$ cat src/rtl/hotbit_pkg.sv
// -----------------------------------------------------------------------------
// hotbit_pkg
//
// Shared definitions for the hot-bit encoder (hotbit_enc) and its round-robin
// picker (rr_pick).
//
// Contents:
//   HOTBIT_N        default number of hot-bit lines / registers in the bank
//   CW              binary code width for the default bank size
//   HOTBIT_MAX_N    widest vector the popcount helper handles
//   hotbit_state_t  encoder FSM states (IDLE: nothing pending, DRAIN: codes left)
//   popcount()      number of set bits, used by the strict one-hot check
// -----------------------------------------------------------------------------
package hotbit_pkg;

    localparam int HOTBIT_N     = 32;
    localparam int CW           = $clog2(HOTBIT_N);
    localparam int HOTBIT_MAX_N = 256;

    typedef enum logic {
        IDLE  = 1'b0,
        DRAIN = 1'b1
    } hotbit_state_t;

    // Callers zero-extend their vector to HOTBIT_MAX_N bits; the extra zeros
    // do not change the count.
    function automatic int unsigned popcount(input logic [HOTBIT_MAX_N-1:0] v);
        int unsigned cnt;
        cnt = 0;
        for (int i = 0; i < HOTBIT_MAX_N; i++) begin
            cnt += {31'b0, v[i]};
        end
        return cnt;
    endfunction

endpackage

$ cat src/rtl/hotbit_enc_rr_pick.sv
// -----------------------------------------------------------------------------
// rr_pick
//
// Combinational round-robin first-set-bit finder. Searches vec_i starting at
// bit start_i and moving upward, wrapping from N-1 back to 0, and reports the
// first set bit it meets.
//
// Ports:
//   vec_i    [N-1:0]          vector to search
//   start_i  [$clog2(N)-1:0]  first bit position to look at
//   idx_o    [$clog2(N)-1:0]  index of the selected bit (0 when none found)
//   found_o                   at least one bit of vec_i is set
//   rest_o   [N-1:0]          vec_i with the selected bit cleared
// -----------------------------------------------------------------------------
module rr_pick
    import hotbit_pkg::*;
#(
    parameter int N = HOTBIT_N
) (
    input  logic [N-1:0]         vec_i,
    input  logic [$clog2(N)-1:0] start_i,
    output logic [$clog2(N)-1:0] idx_o,
    output logic                 found_o,
    output logic [N-1:0]         rest_o
);

    localparam int W = $clog2(N);

    // Walk every offset from the start pointer; the first hit wins and later
    // hits are ignored. The modulo-N wrap is done on an int so that bank
    // sizes that are not a power of two still wrap at N-1.
    always_comb begin
        int          sum;
        logic [W-1:0] pos;
        idx_o   = '0;
        found_o = 1'b0;
        sum     = 0;
        pos     = '0;
        for (int off = 0; off < N; off++) begin
            sum = int'(start_i) + off;
            if (sum >= N) begin
                sum = sum - N;
            end
            pos = W'(sum);
            if (!found_o && vec_i[pos]) begin
                found_o = 1'b1;
                idx_o   = pos;
            end
        end
        rest_o = vec_i;
        if (found_o) begin
            rest_o[idx_o] = 1'b0;
        end
    end

endmodule

$ cat src/rtl/hotbit_enc.sv
// -----------------------------------------------------------------------------
// hotbit_enc
//
// Hot-bit to binary register-code serializer. Accepts an N-line hot-bit
// vector (bit i selects register i) and emits the binary index of every set
// bit, one code per cycle, in round-robin order. The round-robin pointer
// continues from where the previous vector left off and is cleared only by
// reset.
//
// Ports:
//   clk        rising-edge clock
//   rst_n      asynchronous active-low reset
//   hot_in     [N-1:0] hot-bit vector
//   in_valid   hot_in is valid
//   in_ready   encoder can accept a vector (high while nothing is pending)
//   reg_cod    [$clog2(N)-1:0] binary register code
//   cod_valid  reg_cod is valid
//   cod_ready  consumer accepts reg_cod
//   cod_last   reg_cod is the final code of its vector
//   err        one-cycle pulse when a vector is rejected (strict build only)
//
// Build option:
//   HOTBIT_STRICT_EN  when defined, only one-hot vectors are serialized; any
//                     other vector (including zero) is accepted, discarded and
//                     flagged with an err pulse. When undefined, multi-hot
//                     vectors are serialized and err is tied low.
// -----------------------------------------------------------------------------
module hotbit_enc
    import hotbit_pkg::*;
#(
    parameter int N = HOTBIT_N
) (
    input  logic                 clk,
    input  logic                 rst_n,
    input  logic [N-1:0]         hot_in,
    input  logic                 in_valid,
    output logic                 in_ready,
    output logic [$clog2(N)-1:0] reg_cod,
    output logic                 cod_valid,
    input  logic                 cod_ready,
    output logic                 cod_last,
    output logic                 err
);

    localparam int W = $clog2(N);

    hotbit_state_t state_q;
    logic [N-1:0]  pending_q;
    logic [N-1:0]  pending_d;
    logic [W-1:0]  rrPtr_q;
    logic [W-1:0]  rrPtr_d;
    logic [W-1:0]  regCod_q;
    logic          codValid_q;
    logic          codLast_q;
    logic          inReady_q;
    logic [W-1:0]  pickIdx;
    logic          pickFound;
    logic          slotFree;

    rr_pick #(
        .N (N)
    ) uPick (
        .vec_i   (pending_q),
        .start_i (rrPtr_q),
        .idx_o   (pickIdx),
        .found_o (pickFound),
        .rest_o  (pending_d)
    );

    // The pointer moves just past the code being issued so the next search
    // starts at the following register.
    assign rrPtr_d  = (pickIdx == W'(N - 1)) ? '0 : pickIdx + 1'b1;

    // A new code may be loaded when the output register is empty or its
    // current code is being taken this cycle.
    assign slotFree = !codValid_q || cod_ready;

`ifdef HOTBIT_STRICT_EN
    logic                    err_q;
    logic [HOTBIT_MAX_N-1:0] hotExt;

    assign hotExt = HOTBIT_MAX_N'(hot_in);
    assign err    = err_q;
`else
    assign err    = 1'b0;
`endif

    // Encoder FSM. IDLE accepts a vector and drains the last code of the
    // previous vector; DRAIN issues one code per free output slot. Going back
    // to IDLE as soon as the final code is loaded lets the next vector be
    // accepted while that code still waits on cod_ready.
    always_ff @(posedge clk or negedge rst_n) begin
        if (!rst_n) begin
            state_q    <= IDLE;
            pending_q  <= '0;
            rrPtr_q    <= '0;
            regCod_q   <= '0;
            codValid_q <= 1'b0;
            codLast_q  <= 1'b0;
            inReady_q  <= 1'b0;
`ifdef HOTBIT_STRICT_EN
            err_q      <= 1'b0;
`endif
        end else begin
`ifdef HOTBIT_STRICT_EN
            err_q <= 1'b0;
`endif
            case (state_q)
                IDLE: begin
                    inReady_q <= 1'b1;
                    if (codValid_q && cod_ready) begin
                        codValid_q <= 1'b0;
                        codLast_q  <= 1'b0;
                    end
                    // inReady_q is low for the first cycle after reset, so
                    // nothing is accepted before the block reports ready.
                    if (in_valid && inReady_q) begin
`ifdef HOTBIT_STRICT_EN
                        if (popcount(hotExt) != 1) begin
                            err_q <= 1'b1;
                        end else begin
                            pending_q <= hot_in;
                            state_q   <= DRAIN;
                            inReady_q <= 1'b0;
                        end
`else
                        if (hot_in != '0) begin
                            pending_q <= hot_in;
                            state_q   <= DRAIN;
                            inReady_q <= 1'b0;
                        end
`endif
                    end
                end
                DRAIN: begin
                    if (!pickFound) begin
                        state_q   <= IDLE;
                        inReady_q <= 1'b1;
                    end else if (slotFree) begin
                        regCod_q   <= pickIdx;
                        codValid_q <= 1'b1;
                        codLast_q  <= (pending_d == '0);
                        pending_q  <= pending_d;
                        rrPtr_q    <= rrPtr_d;
                        if (pending_d == '0) begin
                            state_q   <= IDLE;
                            inReady_q <= 1'b1;
                        end
                    end
                end
                default: begin
                    state_q   <= IDLE;
                    inReady_q <= 1'b1;
                end
            endcase
        end
    end

    assign in_ready  = inReady_q;
    assign reg_cod   = regCod_q;
    assign cod_valid = codValid_q;
    assign cod_last  = codLast_q;

endmodule

$ cat config.mk
export PLATFORM = asap7
export DESIGN_NAME = hotbit_enc
export DESIGN_NICKNAME = d
export VERILOG_FILES = /design/src/rtl/hotbit_pkg.sv /design/src/rtl/hotbit_enc_rr_pick.sv /design/src/rtl/hotbit_enc.sv
export SDC_FILE = /design/constraint.sdc
export NUM_CORES = 1
export LEC_CHECK = 0
export BUFFER_PORTS_ARGS = -buffer_cell BUFx2_ASAP7_75t_R
export CAP_MARGIN = 20
export CORE_MARGIN = 1
export CORE_UTILIZATION = 55
export CORNER = BC
export CTS_BUF_LIST = BUFx8_ASAP7_75t_R BUFx16f_ASAP7_75t_R
export DETAILED_ROUTE_END_ITERATION = 10
export GPL_TIMING_DRIVEN = 0
export PLACE_DENSITY_LB_ADDON = 0.3
export SLEW_MARGIN = 10
export SYNTH_ARGS = -nofsm -noshare
export SYNTH_HDL_FRONTEND = slang
export SYNTH_SLANG_ARGS = --single-unit
$ cat constraint.sdc
# times in ps, capacitances in fF
create_clock -name clk -period 1650 [get_ports clk]
set_clock_uncertainty 10 [all_clocks]
set_input_delay 82.5 -clock clk [delete_from_list [all_inputs] [get_ports clk]]
set_output_delay 82.5 -clock clk [all_outputs]
set_load 0.5 [all_outputs]
; ---- Word level (Yosys, flattened, before mapping)
; Cells that the tools add are included.
[word_totals]
register_bits = 46
output_inout_bits = 9
in_bits = 36
wordCells = 409
[classes]
n_reduce_logical = 73
eq_ne = 8
magnitude_cmp = 66
bitwise_logic = 3
muxes = 188
addsub = 64
[ops]
columns = op, n
row1 = 5-bit 2-to-1 mux, 65
row2 = "5-bit by 6-bit less-than comparator with 1-bit output, second input constant", 33
row3 = "6-bit >= comparator, second input constant", 31
row4 = 1-bit binary-select mux with 5-bit select, 32
row5 = 32-bit 2-to-1 mux, 5
row6 = "5-bit by 1-bit subtractor with 5-bit output, second input constant", 32
row7 = "5-bit by 5-bit adder with 6-bit output, second input constant", 16
row8 = 1-bit 2-to-1 mux, 80
row9 = 32-bit one-hot mux with 2 select lines, 1
row10 = "5-bit by 4-bit adder with 6-bit output, second input constant", 8
row11 = 1-bit logical AND, 34
row12 = 32-bit AND, 1
row13 = 1-bit zero test, 32
row14 = 32-bit zero test, 1
row15 = 32-bit inverter, 1
row16 = 32-bit nonzero test, 1
row17 = "5-bit by 3-bit adder with 6-bit output, second input constant", 4
row18 = "5-bit by 2-bit adder with 6-bit output, second input constant", 2
row19 = 1-bit one-hot mux with 2 select lines, 4
row20 = "5-bit by 1-bit adder with 6-bit output, second input constant", 1
row21 = "5-bit by 6-bit >= comparator with 1-bit output, second input constant", 1
row22 = "2-bit inequality test, second input constant", 3
row23 = "3-bit by 2-bit inequality test with 1-bit output, second input constant", 2
row24 = 3-bit AND reduction, 2
row25 = other kinds (9), 10

; ---- Longest topological paths before layout
; Gate-level depths: netlist of run 1.
[depth]
depth_word = 110
mapped_depth = 24
ltp_nobuf = 17

; ---- By module
; From an unflattened synthesis of run 1, not the netlist that was laid out.
[hier_totals]
cells_unflattened = 1177
area_unflattened_um2 = 134.486
[by_module_without_submodules]
columns = mod, seq_area_each_um2, area_each_um2, cells_each, n_inst
row1 = rr_pick, 0.000, 94.406, 871, 1
row2 = hotbit_enc, 17.438, 40.080, 306, 1

; ---- Worst setup path after synthesis of run 1
; Ideal clock, no wire load.
[synth_timing]
path_kind = flip-flop to flip-flop
start = reg rrPtr_q[2]
end = reg codLast_q, in the netlist cod_last
setup_slack_ps = 1060.0
path_stages_with_launch = 22
synth_period_minus_slack_ps = 590.0
required_time_ps = 1625.3
n_path_buf = 4
setup_time_ps = 14.7
arrival_ps = 565.3
path_cell_list = DFFASRHQNx1 -> BUFx3 -> BUFx3 -> NOR3x1 -> OR3x2 -> OA33x2 -> AND3x2 -> AO21x1 -> OR4x1 -> OR5x1 -> OR5x1 -> OR4x1 -> AND4x1 -> AO32x1 -> BUFx6f -> AOI21x1 -> BUFx6f -> AO31x2 -> AND4x1 -> AND4x1 -> AND3x1 -> OA22x2
[synth_between]
elab_chain_len = 109
word_cells_on_any_way = 331
cone_classes = 63 x add/sub / 34 x order compare / 1 x eq/ne / 166 x mux / 2 x bitwise / 65 x reduce/logical
[synth_lines]
columns = item, line_no
row1 = from (decl), hotbit_enc.sv:50  ; logic [W-1:0] rrPtr_q;
row2 = from (signal assigned), hotbit_enc.sv:144  ; rrPtr_q <= rrPtr_d;
row3 = branches (longest 109 deep; another with 5-bit by 1-bit adder with 6-bit output), n/a
row4 = to (signal assigned), hotbit_enc.sv:142  ; codLast_q <= (pending_d == '0);
row5 = to (decl), hotbit_enc.sv:54  ; logic codLast_q;
; Several ways; the timed one is not identified. The select of a mux whose other input is x is not followed.
; A chain may end at the register's enable or synchronous reset.

; ---- Worst setup path after layout of run 1
[layout_timing]
start = reg rrPtr_q[1]
end = reg codLast_q, in the netlist cod_last
; Same word-level chain as after synthesis.

==> summary.txt, run 1 <==
Yosys
  • Simple-gate share of the synthesized area: 0.331
  • Synthesis Warnings: 1
  • Mapped Area: 133 um2
  • Asr flop ratio synth: 1.00
  • Adder-Cell Fraction of Synth Area: 0
  • Main flop type after synthesis: DFFASRHQNx1
  • Syn_area_per_cell: 0.118 um2
  • XOR/XNOR share of the synthesized area: 0.0472
  • Area contributors post-synth: DFFASRHQNx1, OA211x2, NAND2x1
  • Flops & latches, synth: 46
  • Main combinational cell family by area after synthesis: compound AO/OA/AOI/OAI gates
  • Fraction of post-synthesis cell area in the top cell type by area: 0.131
  • Complex-gate fraction of the synthesized area: 0.416
  • Post-synthesis sequential area ratio: 0.131
  • Mapped Cells: ~1100
  • Netlist cell types: 52
  • Post-synth top area cell: DFFASRHQNx1

CTS
  • CTS buffer count: 5
  • Setup Fix Bufs, Post-CTS: 0
  • CTS Root Cell: BUFx8
  • Worst skew pair latency: between 30 and 40 ps
  • H-tree depth: 2
  • Hold_buf cts: 0
  • Worst-path clk slew: 13 ps
  • Deepest clock path buffer count: 2
  • Post_cts resized: 0
  • CTS tree: built
  • Sink Count: 46

Routing
  • M3 Wirelength: 2060 um
  • Via count: 12800
  • Routed WL per cell: 3.17 um
  • Initial DRT Pass Iterations: 4
  • M2 Routed Length: 1290 um
  • Routed wire length: 4210 um
  • Vias per std cell: 9.65
  • Post-route ant nets: 0
  • Number of remaining DRC errors: 0
  • M4 routed WL: 649 um
  • DRT iter0 DRCs: 462

Critical path
  • CP Launch Type: flop
  • Internal reg-to-reg setup slack: 975 ps
  • Arr. time, crit path: just under 700 ps
  • R2R Path End: cod_last
  • Worst r2r src: rrPtr_q[1]
  • Data required time of the worst path: 1665 ps
  • Reg2reg path depth: 22
  • Worst Setup End Kind: flop
  • Maximum net fanout on the critical path: 10
  • Kind of critical path: flop to flop

Layout
  • Share of cells above drive strength 1: 0.380
  • Nets: 1252
  • Area delta synth->final: 7.10%
  • Ant diodes: 0

Min path
  • HP Class: flop to flop
  • Min-Delay Endpoint: reg_cod[0]
  • Hold path cells: 1
  • Hold_sp: reg_cod[0]

STA
  • RSZ-0062 raised after global routing: false
  • F_max: approximately 1500 MHz
  • Fin crit period: 675 ps
  • PnR worst setup slack: 975 ps
  • Final slew viol count: 0
  • Worst slew pin tran: about 150 ps
  • Setup violators final: 0
  • Final worst-path cycle share: 0.409
  • Final Hold Viols: 0
  • TNS Setup: 0 ps
  • Rel. slew slack: 0.522

Global routing
  • Largest net degree at the start of global routing: 47
  • Vias in the first global route: between 10000 and 15000
  • Total GRT Usage: 0.161
  • Grt ovf: 0
  • First-pass GRT wire length: 6120 um

Placement
  • PortBufs: 43
  • GPL Wtd Cong: 0.711
  • Placement Setup Slack: slightly below 1000 ps
  • Post-DP HPWL: 3450 um

Floorplan
  • # rows: 57
  • Full die area: 307 um2
  • IO Pins: between 40 and 50
  • Die Ht: between 15 and 20 um
  • Starting Density: 0.557
  • Core Area: 239 um2
  • Die Wd: roughly 18 um

Run
  • Max-Cap Viols: 0

Run status
  • Status: finished clean
## flip-flops by register name, summed over array words and instances, names as in the netlist
| register | flops |
|---|---|
| rrPtr_q | 5 |
| reg_cod | 5 |
| cod_valid | 1 |
| pending_q | 32 |
| cod_last | 1 |
| state_q | 1 |
| in_ready | 1 |
## synthesized netlist by cell type, types with 8 or more instances
master        n
NAND2x1      87
AO21x1       77
OR3x1        75
OA211x2      70
BUFx2        63
AND2x2       61
OA21x2       60
AOI21x1      57
INVx1        56
AND3x1       51
DFFASRHQNx1  46
AND4x1       37
XNOR2x2      34
OR4x1        33
NOR3x1       28
OA33x2       27
OAI21x1      26
NOR2x1       25
OR2x2        24
AO31x2       22
AO22x1       20
AO32x1       19
AOI211x1     13
AOI22x1      13
OR5x1        13
BUFx3        10
AND5x1        8
## worst max path at each step
stage | start | endpoint
detailed placement | rrPtr_q[1] | cod_last
CTS | rrPtr_q[1] | cod_last
global route | rrPtr_q[1] | cod_last
global placement | rrPtr_q[1] | cod_last
finish | rrPtr_q[1] | cod_last
floorplan | rrPtr_q[2] | cod_last
## area by class of cell
class	instances	area (um2)
plain buffers	83	7.25
clock buffers	5	0.875
clock inverters	2	0.117
fillers	1413	96.3
inverters	57	2.51
multi-input cells	933	105
flip-flops and latches	46	17.4
well taps	114	3.32
tie cells	47	2.06
repair buffers	43	3.13
## cell families after synthesis
group                     after synthesis
buffers and inverters                 140
DFF                                    46
xor gates and xnor gates               39
AOI/OAI and AO/OA                     441
other                                   2
and+or+nand+nor                       453
## placed cells by master, fill, tap and decap left out, types with 22 or more instances in the layout
cell type / Yosys / final
OR4x1: 33 / 33
OAI21x1: 26 / 26
DFFASRHQNx1: 46 / 46
AND2x2: 61 / 61
AO31x2: 22 / 22
OA21x2: 60 / 60
AOI21x1: 57 / 57
XNOR2x2: 34 / 34
OA33x2: 27 / 27
AO21x1: 77 / 77
OR3x1: 75 / 75
OA211x2: 70 / 70
INVx1: 56 / 56
BUFx2: 63 / 106
OR2x2: 24 / 24
NOR3x1: 28 / 28
NOR2x1: 25 / 25
NAND2x1: 87 / 87
AND4x1: 37 / 37
AND3x1: 51 / 51
TIEHIx1: 1 / 46
## routing by layer
metal | part of all wire | track usage | up-vias
M1 | - | - | 4484
M2 | 0.31 | 0.358 | 6763
M3 | 0.49 | 0.333 | 1429
M4 | 0.15 | 0.0363 | 152
M5 | 0.051 | 0.0538 | 4
M6 | 0 | 0 | 0
M7 | 0 | 0 | -
## worst max-delay path: stages (launching register included)
cell	delay, ps
DFFASRHQNx1	49
BUFx6f	21
BUFx12f	17
BUFx12f	15
INVx2	22
AOI211x1	47
OR3x1	32
AND2x2	15
AO221x2	34
OR3x1	34
OR5x1	50
OR5x1	49
OA222x2	29
AND3x1	19
AO32x1	29
BUFx6f	17
AOI21x1	21
BUFx6f	23
AO31x2	19
AND4x1	23
AND4x1	29
AND3x1	20
OA22x2	16
## metrics by stage
step	hold slack [ps]	cell area (um2)	utilization	std cells
global route	29.9	142	0.596	1330
global placement	28.2	141	0.592	1323
detailed placement	28.5	141	0.592	1323
floorplan	26.9	135	-	1166
CTS	28.8	142	0.596	1330
finish	28.4	142	0.596	1330
Power of run 1 is not shown: default switching activity piles up to over one toggle a cycle in this logic, so the estimate is an artifact.
==> inputs of run 2 (changes only) <==
clock period = 630 ps   (was 1650 ps; I/O delays follow)
==> run 2 against run 1 <==
First-iteration DRC count down 4.8%. Sequential share of layout area fell by 0.43 points. Die area did not move. Non-clock buffer count is 48 higher. Worst setup slack lost 970 ps. Critical path type unchanged. Largest cell class unchanged.
==> summary.txt, run 2 (synthesis gave the netlist of run 1 again) <==
Routing
  • Max Used Layer: M6
  • Via count: 13100 (was 12800)
  • DRT iter0 DRCs: 440 (was 462)
  • M4 routed WL: 678 um (was 649 um)
  • Number of remaining DRC errors: 0 (unchanged)
  • M2 Routed Length: 1290 um (about the same)
  • Post-route ant nets: 0 (unchanged)
  • Initial DRT Pass Iterations: 4 (unchanged)
  • Routed WL per cell: 3.13 um (was 3.17 um)
  • M3 Wirelength: 2110 um (was 2060 um)
  • Vias per std cell: 9.51 (was 9.65)
  • Routed wire length: 4320 um (was 4210 um)

Layout
  • Reg with most FFs: pending_q (unchanged)
  • Area delta synth->final: 11.0% (was 7.10%)
  • Max reg flops: 32 (unchanged)
  • Share of cells above drive strength 1: 0.424 (was 0.380)
  • Nets: 1300 (was 1252)
  • Commonest non-fill, non-tap cells in the layout: BUFx2, NAND2x1, AO21x1, OA211x2, OR3x1 (was BUFx2, NAND2x1, AO21x1, OR3x1, OA211x2)
  • Non-filler instance count after layout: 1378 (was 1330)
  • Most common cell after layout, fill and taps aside: BUFx2 (unchanged)
  • Ant diodes: 0 (unchanged)

Critical path
  • Worst Setup End Kind: flop (unchanged)
  • Critical path's slowest cell: DFFASRHQNx1 (was OR5x1)
  • Arr. time, crit path: 642 ps (was 690 ps)
  • Critical-path cell list: BUFx6f > BUFx12f > BUFx12f > BUFx12f > OAI21x1 > AO21x2 > OA33x2 > AND3x1 > AO221x2 > BUFx3 > NOR3x1 > AND5x1 > AND3x1 > AND5x1 > AO222x2 > NOR3x1 > NAND2x1 > BUFx3 > AO31x2 > AND4x1 > AND4x1 > AND3x1 > OA22x2 (was BUFx6f > BUFx12f > BUFx12f > INVx2 > AOI211x1 > OR3x1 > AND2x2 > AO221x2 > OR3x1 > OR5x1 > OR5x1 > OA222x2 > AND3x1 > AO32x1 > BUFx6f > AOI21x1 > BUFx6f > AO31x2 > AND4x1 > AND4x1 > AND3x1 > OA22x2)
  • Worst stage delay on the critical path: 48 ps (was 50 ps)
  • CP top delay family: simple AND/OR/NAND/NOR gates (unchanged)
  • Maximum net fanout on the critical path: 10 (unchanged)
  • Kind of critical path: flop to flop (unchanged)
  • CP bufs+invs: 6 (unchanged)
  • Worst r2r src: rrPtr_q[1] (unchanged)
  • CP Launch Type: flop (unchanged)
  • Data required time of the worst path: 645 ps (was 1665 ps)
  • CP startpoint: rrPtr_q[1] (unchanged)

STA
  • F_max: 1590 MHz (was 1480 MHz)
  • PnR worst setup slack: 2.94 ps (was 975 ps)
  • Final slew viol count: 0 (unchanged)
  • Final Hold Viols: 0 (unchanged)
  • Setup violators final: 0 (unchanged)
  • Fin crit period: 627 ps (was 675 ps)
  • WHS: 6.79 ps (was 28.4 ps)
  • Rel. slew slack: 0.518 (was 0.522)
  • Final worst-path cycle share: 0.995 (was 0.409)
  • Worst slew pin tran: 154 ps (was 153 ps)

CTS
  • H-tree depth: 2 (unchanged)
  • CTS Root Cell: BUFx8 (unchanged)
  • CTS buffer count: 5 (unchanged)
  • Worst-path clk slew: 13 ps (about the same)
  • Deepest clock path buffer count: 2 (unchanged)
  • Worst skew pair latency: 38 ps (about the same)
  • Sink Count: 46 (unchanged)
  • CTS tree: built (unchanged)

Placement
  • Dpl cells: 1323 (unchanged)
  • Post-DP HPWL: 3450 um (unchanged)
  • PortBufs: 43 (unchanged)
  • GPL Wtd Cong: 0.711 (unchanged)
  • Placement Setup Slack: -28.7 ps (was 991 ps)

Floorplan
  • Core Area: 239 um2 (unchanged)
  • Die Ht: 17.5 um (unchanged)
  • Starting Density: 0.557 (unchanged)
  • Die Wd: 17.5 um (unchanged)
  • # rows: 57 (unchanged)
  • IO Pins: 45 (unchanged)
  • Full die area: 307 um2 (unchanged)

Min path
  • Hold_sp: cod_ready (was reg_cod[0])
  • HP Class: input port to flop (was flop to flop)

Global routing
  • Largest net degree at the start of global routing: 47 (unchanged)
  • Vias in the first global route: 11100 (was 10800)
  • Total GRT Usage: 0.163 (was 0.161)
  • Grt ovf: 0 (unchanged)
  • First-pass GRT wire length: 6210 um (was 6120 um)

Run
  • Max-Cap Viols: 0 (unchanged)

Run status
  • Status: finished clean (unchanged)
## run 2: cell count changes in the layout (fill, tap and decap cells not counted), sizes merged
| cell | previous run | this run |
|---|---|---|
| BUF | 131 | 179 |
## run 2: metrics by stage
stage / TNS (ps) / instance area [um2] / util
after floorplan: 0 / 135 / -
after global placement: -54.4 / 141 / 0.592
after detailed placement: -60.4 / 141 / 0.592
after CTS: 0 / 145 / 0.609
after global routing: -0.599 / 147 / 0.618
final: 0 / 147 / 0.618
## run 2: worst min-delay path, cell delays in order
cell     delay [ps]
BUFx2            14
NAND2x1           6
AO21x1           14
## run 2: worst paths after layout
kind	endpoint	slack, ps	cells past startpoint
worst max-delay path	cod_last	3	23
worst min-delay path	cod_valid	7	3
worst max register to register	cod_last	3	23
worst min register to register	reg_cod[0]	29	1
max in group asynchronous	pending_q[25]	567	1
min in group asynchronous	reg_cod[2]	11	1
## run 2: metal layers
layer  vias up  track usage
M5           4       0.0558
M7           -            0
M1        4577            -
M6           0            0
M4         189       0.0386
M2        6867        0.360
M3        1463        0.339
## run 2: cell type report
type                    instances  area, um2
clock inverters                 2      0.117
clock buffers                   5      0.875
tie cells                      47       2.06
repair buffers                 92       7.20
fillers                      1388       91.2
well taps                     114       3.32
multi-input cells             933        106
inverters                      57       2.52
plain buffers                  82       7.52
flip-flops and latches         46       17.4
## run 2: what timing repair did
action                                  4_1_cts  5_1_grt
hold buffers                                 15        0
gates resized for setup                      20       26
pin swaps                                    10       19
hold endpoints to repair                     15        0
cloned                                        0        1
endpoints found under the setup margin        3        3
setup buffers                                15       18
Power of run 2 is left out for the same reason.
==> inputs of run 3 (changes only) <==
--- a/config.mk
+++ b/config.mk
@@ -9,5 +9,5 @@
 export CAP_MARGIN = 20
 export CORE_MARGIN = 1
-export CORE_UTILIZATION = 55
+export CORE_UTILIZATION = 64
 export CORNER = BC
 export CTS_BUF_LIST = BUFx8_ASAP7_75t_R BUFx16f_ASAP7_75t_R
--- a/constraint.sdc
+++ b/constraint.sdc
@@ -4,3 +4,3 @@
 set_input_delay 31.5 -clock clk [delete_from_list [all_inputs] [get_ports clk]]
 set_output_delay 31.5 -clock clk [all_outputs]
-set_load 0.5 [all_outputs]
+set_load 1 [all_outputs]
==> run 3 against run 2 <==
Highest routed layer is now M7. Routed wire length fell by 1.5%. Non-clock buffer count up 7. Worst setup slack better by 4.3 ps. Sequential share of layout area is 0.076 points lower. Register-to-register slack improved by 4 ps. Fmax grew 0.69%.
==> summary.txt, run 3 (synthesis gave the netlist of run 1 again) <==
Critical path
  • Arr. time, crit path: 637 ps (was 642 ps)
  • Worst Setup End Kind: flop (unchanged)
  • Critical-path cell list: BUFx6f > BUFx12f > BUFx12f > XNOR2x1 > OR3x2 > OA33x2 > AND3x1 > AO221x2 > OR3x1 > OR3x2 > OR5x1 > OR4x1 > AND5x1 > OAI22x1 > OA21x2 > AO31x2 > AND4x1 > AND4x2 > AND3x1 > OA22x2 (was BUFx6f > BUFx12f > BUFx12f > BUFx12f > OAI21x1 > AO21x2 > OA33x2 > AND3x1 > AO221x2 > BUFx3 > NOR3x1 > AND5x1 > AND3x1 > AND5x1 > AO222x2 > NOR3x1 > NAND2x1 > BUFx3 > AO31x2 > AND4x1 > AND4x1 > AND3x1 > OA22x2)
  • R2R Path End: cod_last (unchanged)
  • Worst r2r src: rrPtr_q[1] (unchanged)
  • WP depth: 20 (was 23)
  • Kind of critical path: flop to flop (unchanged)
  • CP bufs+invs: 3 (was 6)
  • Reg2reg path depth: 20 (was 23)
  • CP startpoint: rrPtr_q[1] (unchanged)
  • Worst stage delay on the critical path: 47 ps (was 48 ps)
  • CP top delay family: simple AND/OR/NAND/NOR gates (unchanged)
  • Maximum net fanout on the critical path: 10 (unchanged)
  • CP Launch Type: flop (unchanged)
  • Critical path's slowest cell: DFFASRHQNx1 (unchanged)
  • Internal reg-to-reg setup slack: 7 ps (was 3 ps)
  • Data required time of the worst path: 644 ps (was 645 ps)

STA
  • Worst slew pin tran: 158 ps (was 154 ps)
  • Final slew viol count: 0 (unchanged)
  • Rel. slew slack: 0.508 (was 0.518)
  • WHS: 1.55 ps (was 6.79 ps)
  • Final Hold Viols: 0 (unchanged)
  • F_max: 1610 MHz (was 1590 MHz)
  • Fin crit period: 623 ps (was 627 ps)
  • Setup violators final: 0 (unchanged)
  • Final worst-path cycle share: 0.989 (was 0.995)

Layout
  • Area delta synth->final: 11.7% (was 11.0%)
  • Commonest non-fill, non-tap cells in the layout: BUFx2, NAND2x1, AO21x1, OA211x2, OR3x1 (unchanged)
  • Share of cells above drive strength 1: 0.428 (was 0.424)
  • Reg with most FFs: pending_q (unchanged)
  • Nets: 1307 (was 1300)
  • Max reg flops: 32 (unchanged)
  • Most common cell after layout, fill and taps aside: BUFx2 (unchanged)
  • Ant diodes: 0 (unchanged)
  • Final instance area: 148 um2 (was 147 um2)
  • Fill count: 1059 (was 1388)

Routing
  • M3 Wirelength: 2120 um (was 2110 um)
  • Via count: 13500 (was 13100)
  • DRT iter0 DRCs: 498 (was 440)
  • Routed WL per cell: 3.09 um (was 3.13 um)
  • Initial DRT Pass Iterations: 4 (unchanged)
  • Post-route ant nets: 0 (unchanged)
  • Number of remaining DRC errors: 0 (unchanged)
  • M4 routed WL: 716 um (was 678 um)
  • Vias per std cell: 9.77 (was 9.51)
  • M2 Routed Length: 1150 um (was 1290 um)
  • Routed wire length: 4250 um (was 4320 um)

CTS
  • CTS tree: built (unchanged)
  • Sink Count: 46 (unchanged)
  • H-tree depth: 2 (unchanged)
  • CTS buffer count: 5 (unchanged)
  • Deepest clock path buffer count: 2 (unchanged)
  • Worst-path clk slew: 12 ps (was 13 ps)
  • CTS Root Cell: BUFx8 (unchanged)
  • Worst skew pair latency: 38 ps (about the same)

Min path
  • Hold_sp: hot_in[10] (was cod_ready)
  • Hold path cells: 2 (was 3)
  • HP Class: input port to flop (unchanged)
  • Min-Delay Endpoint: pending_q[10] (was cod_valid)

Floorplan
  • Full die area: 269 um2 (was 307 um2)
  • Core Area: 206 um2 (was 239 um2)
  • IO Pins: 45 (unchanged)
  • Die Wd: 16.4 um (was 17.5 um)
  • # rows: 53 (was 57)
  • Starting Density: 0.646 (was 0.557)
  • Die Ht: 16.4 um (was 17.5 um)

Global routing
  • First-pass GRT wire length: 6100 um (was 6210 um)
  • Largest net degree at the start of global routing: 47 (unchanged)
  • Vias in the first global route: 11000 (was 11100)
  • Total GRT Usage: 0.184 (was 0.163)
  • Grt ovf: 0 (unchanged)

Run status
  • Status: finished clean (unchanged)

Placement
  • GPL Wtd Cong: 0.755 (was 0.711)
  • PortBufs: 43 (unchanged)
  • Placed Area: 141 um2 (about the same)
  • Post-DP HPWL: 3370 um (was 3450 um)

Run
  • Max-Cap Viols: 0 (unchanged)
-- run 3: timing repair --
item                                    CTS  global route
endpoints found under the hold margin    14             0
setup buffers                            13            29
pin swaps                                 8            22
gates resized for setup                  23            31
endpoints found under the setup margin    3             3
gates cloned                              0             1
hold buffers                             14             0
-- run 3: area by class of cell --
| cell class | count | area, um2 | share of cell area |
|---|---|---|---|
| plain buffers | 81 | 7.57 | 0.0510 |
| clock buffers | 6 | 1.05 | 0.00708 |
| clock inverters | 2 | 0.102 | 0.000688 |
| inverters | 57 | 2.54 | 0.0171 |
| multi-input cells | 933 | 106 | 0.718 |
| flip-flops and latches | 46 | 17.4 | 0.118 |
| well taps | 106 | 3.09 | 0.0208 |
| tie cells | 47 | 2.06 | 0.0139 |
| repair buffers | 100 | 8.03 | 0.0542 |
-- run 3: worst max-delay path by stage --
stage / endpoint / slack [ps]
finish: cod_last / 7
detailed placement: cod_last / -26
global placement: cod_last / -28
CTS: cod_last / 0.9
global route: cod_last / -0.6
floorplan: cod_last / 40
-- run 3: layer usage --
metal | up-vias | part of all wire | GRT usage
M3 | 1674 | 0.50 | 0.392
M1 | 4592 | - | -
M5 | 33 | 0.052 | 0.0590
M6 | 14 | 0.0040 | 0
M7 | - | 0.0059 | 0.0101
M4 | 261 | 0.17 | 0.0340
M2 | 6894 | 0.27 | 0.399
-- run 3: worst register-to-register path, stage by stage (launching register included) --
cell and delay (ps):
DFFASRHQNx1 47, BUFx6f 21, BUFx12f 17, BUFx12f 18
XNOR2x1 28, OR3x2 35, OA33x2 32, AND3x1 18
AO221x2 36, OR3x1 32, OR3x2 34, OR5x1 42
OR4x1 36, AND5x1 23, OAI22x1 24, OA21x2 39
AO31x2 29, AND4x1 23, AND4x2 31, AND3x1 20
OA22x2 16
-- run 3: metrics by stage --
stage | std cells | setup slack [ps] | util | TNS (ps)
final | 1378 | 7.23 | 0.722 | 0
after CTS | 1350 | 0.937 | 0.705 | 0
after detailed placement | 1315 | -26.1 | 0.686 | -54.2
after global placement | 1315 | -27.7 | 0.686 | -56.0
after global routing | 1378 | -0.586 | 0.722 | -0.586
after floorplan | 1166 | 40.0 | - | 0
Power of run 3 is left out for the same reason.
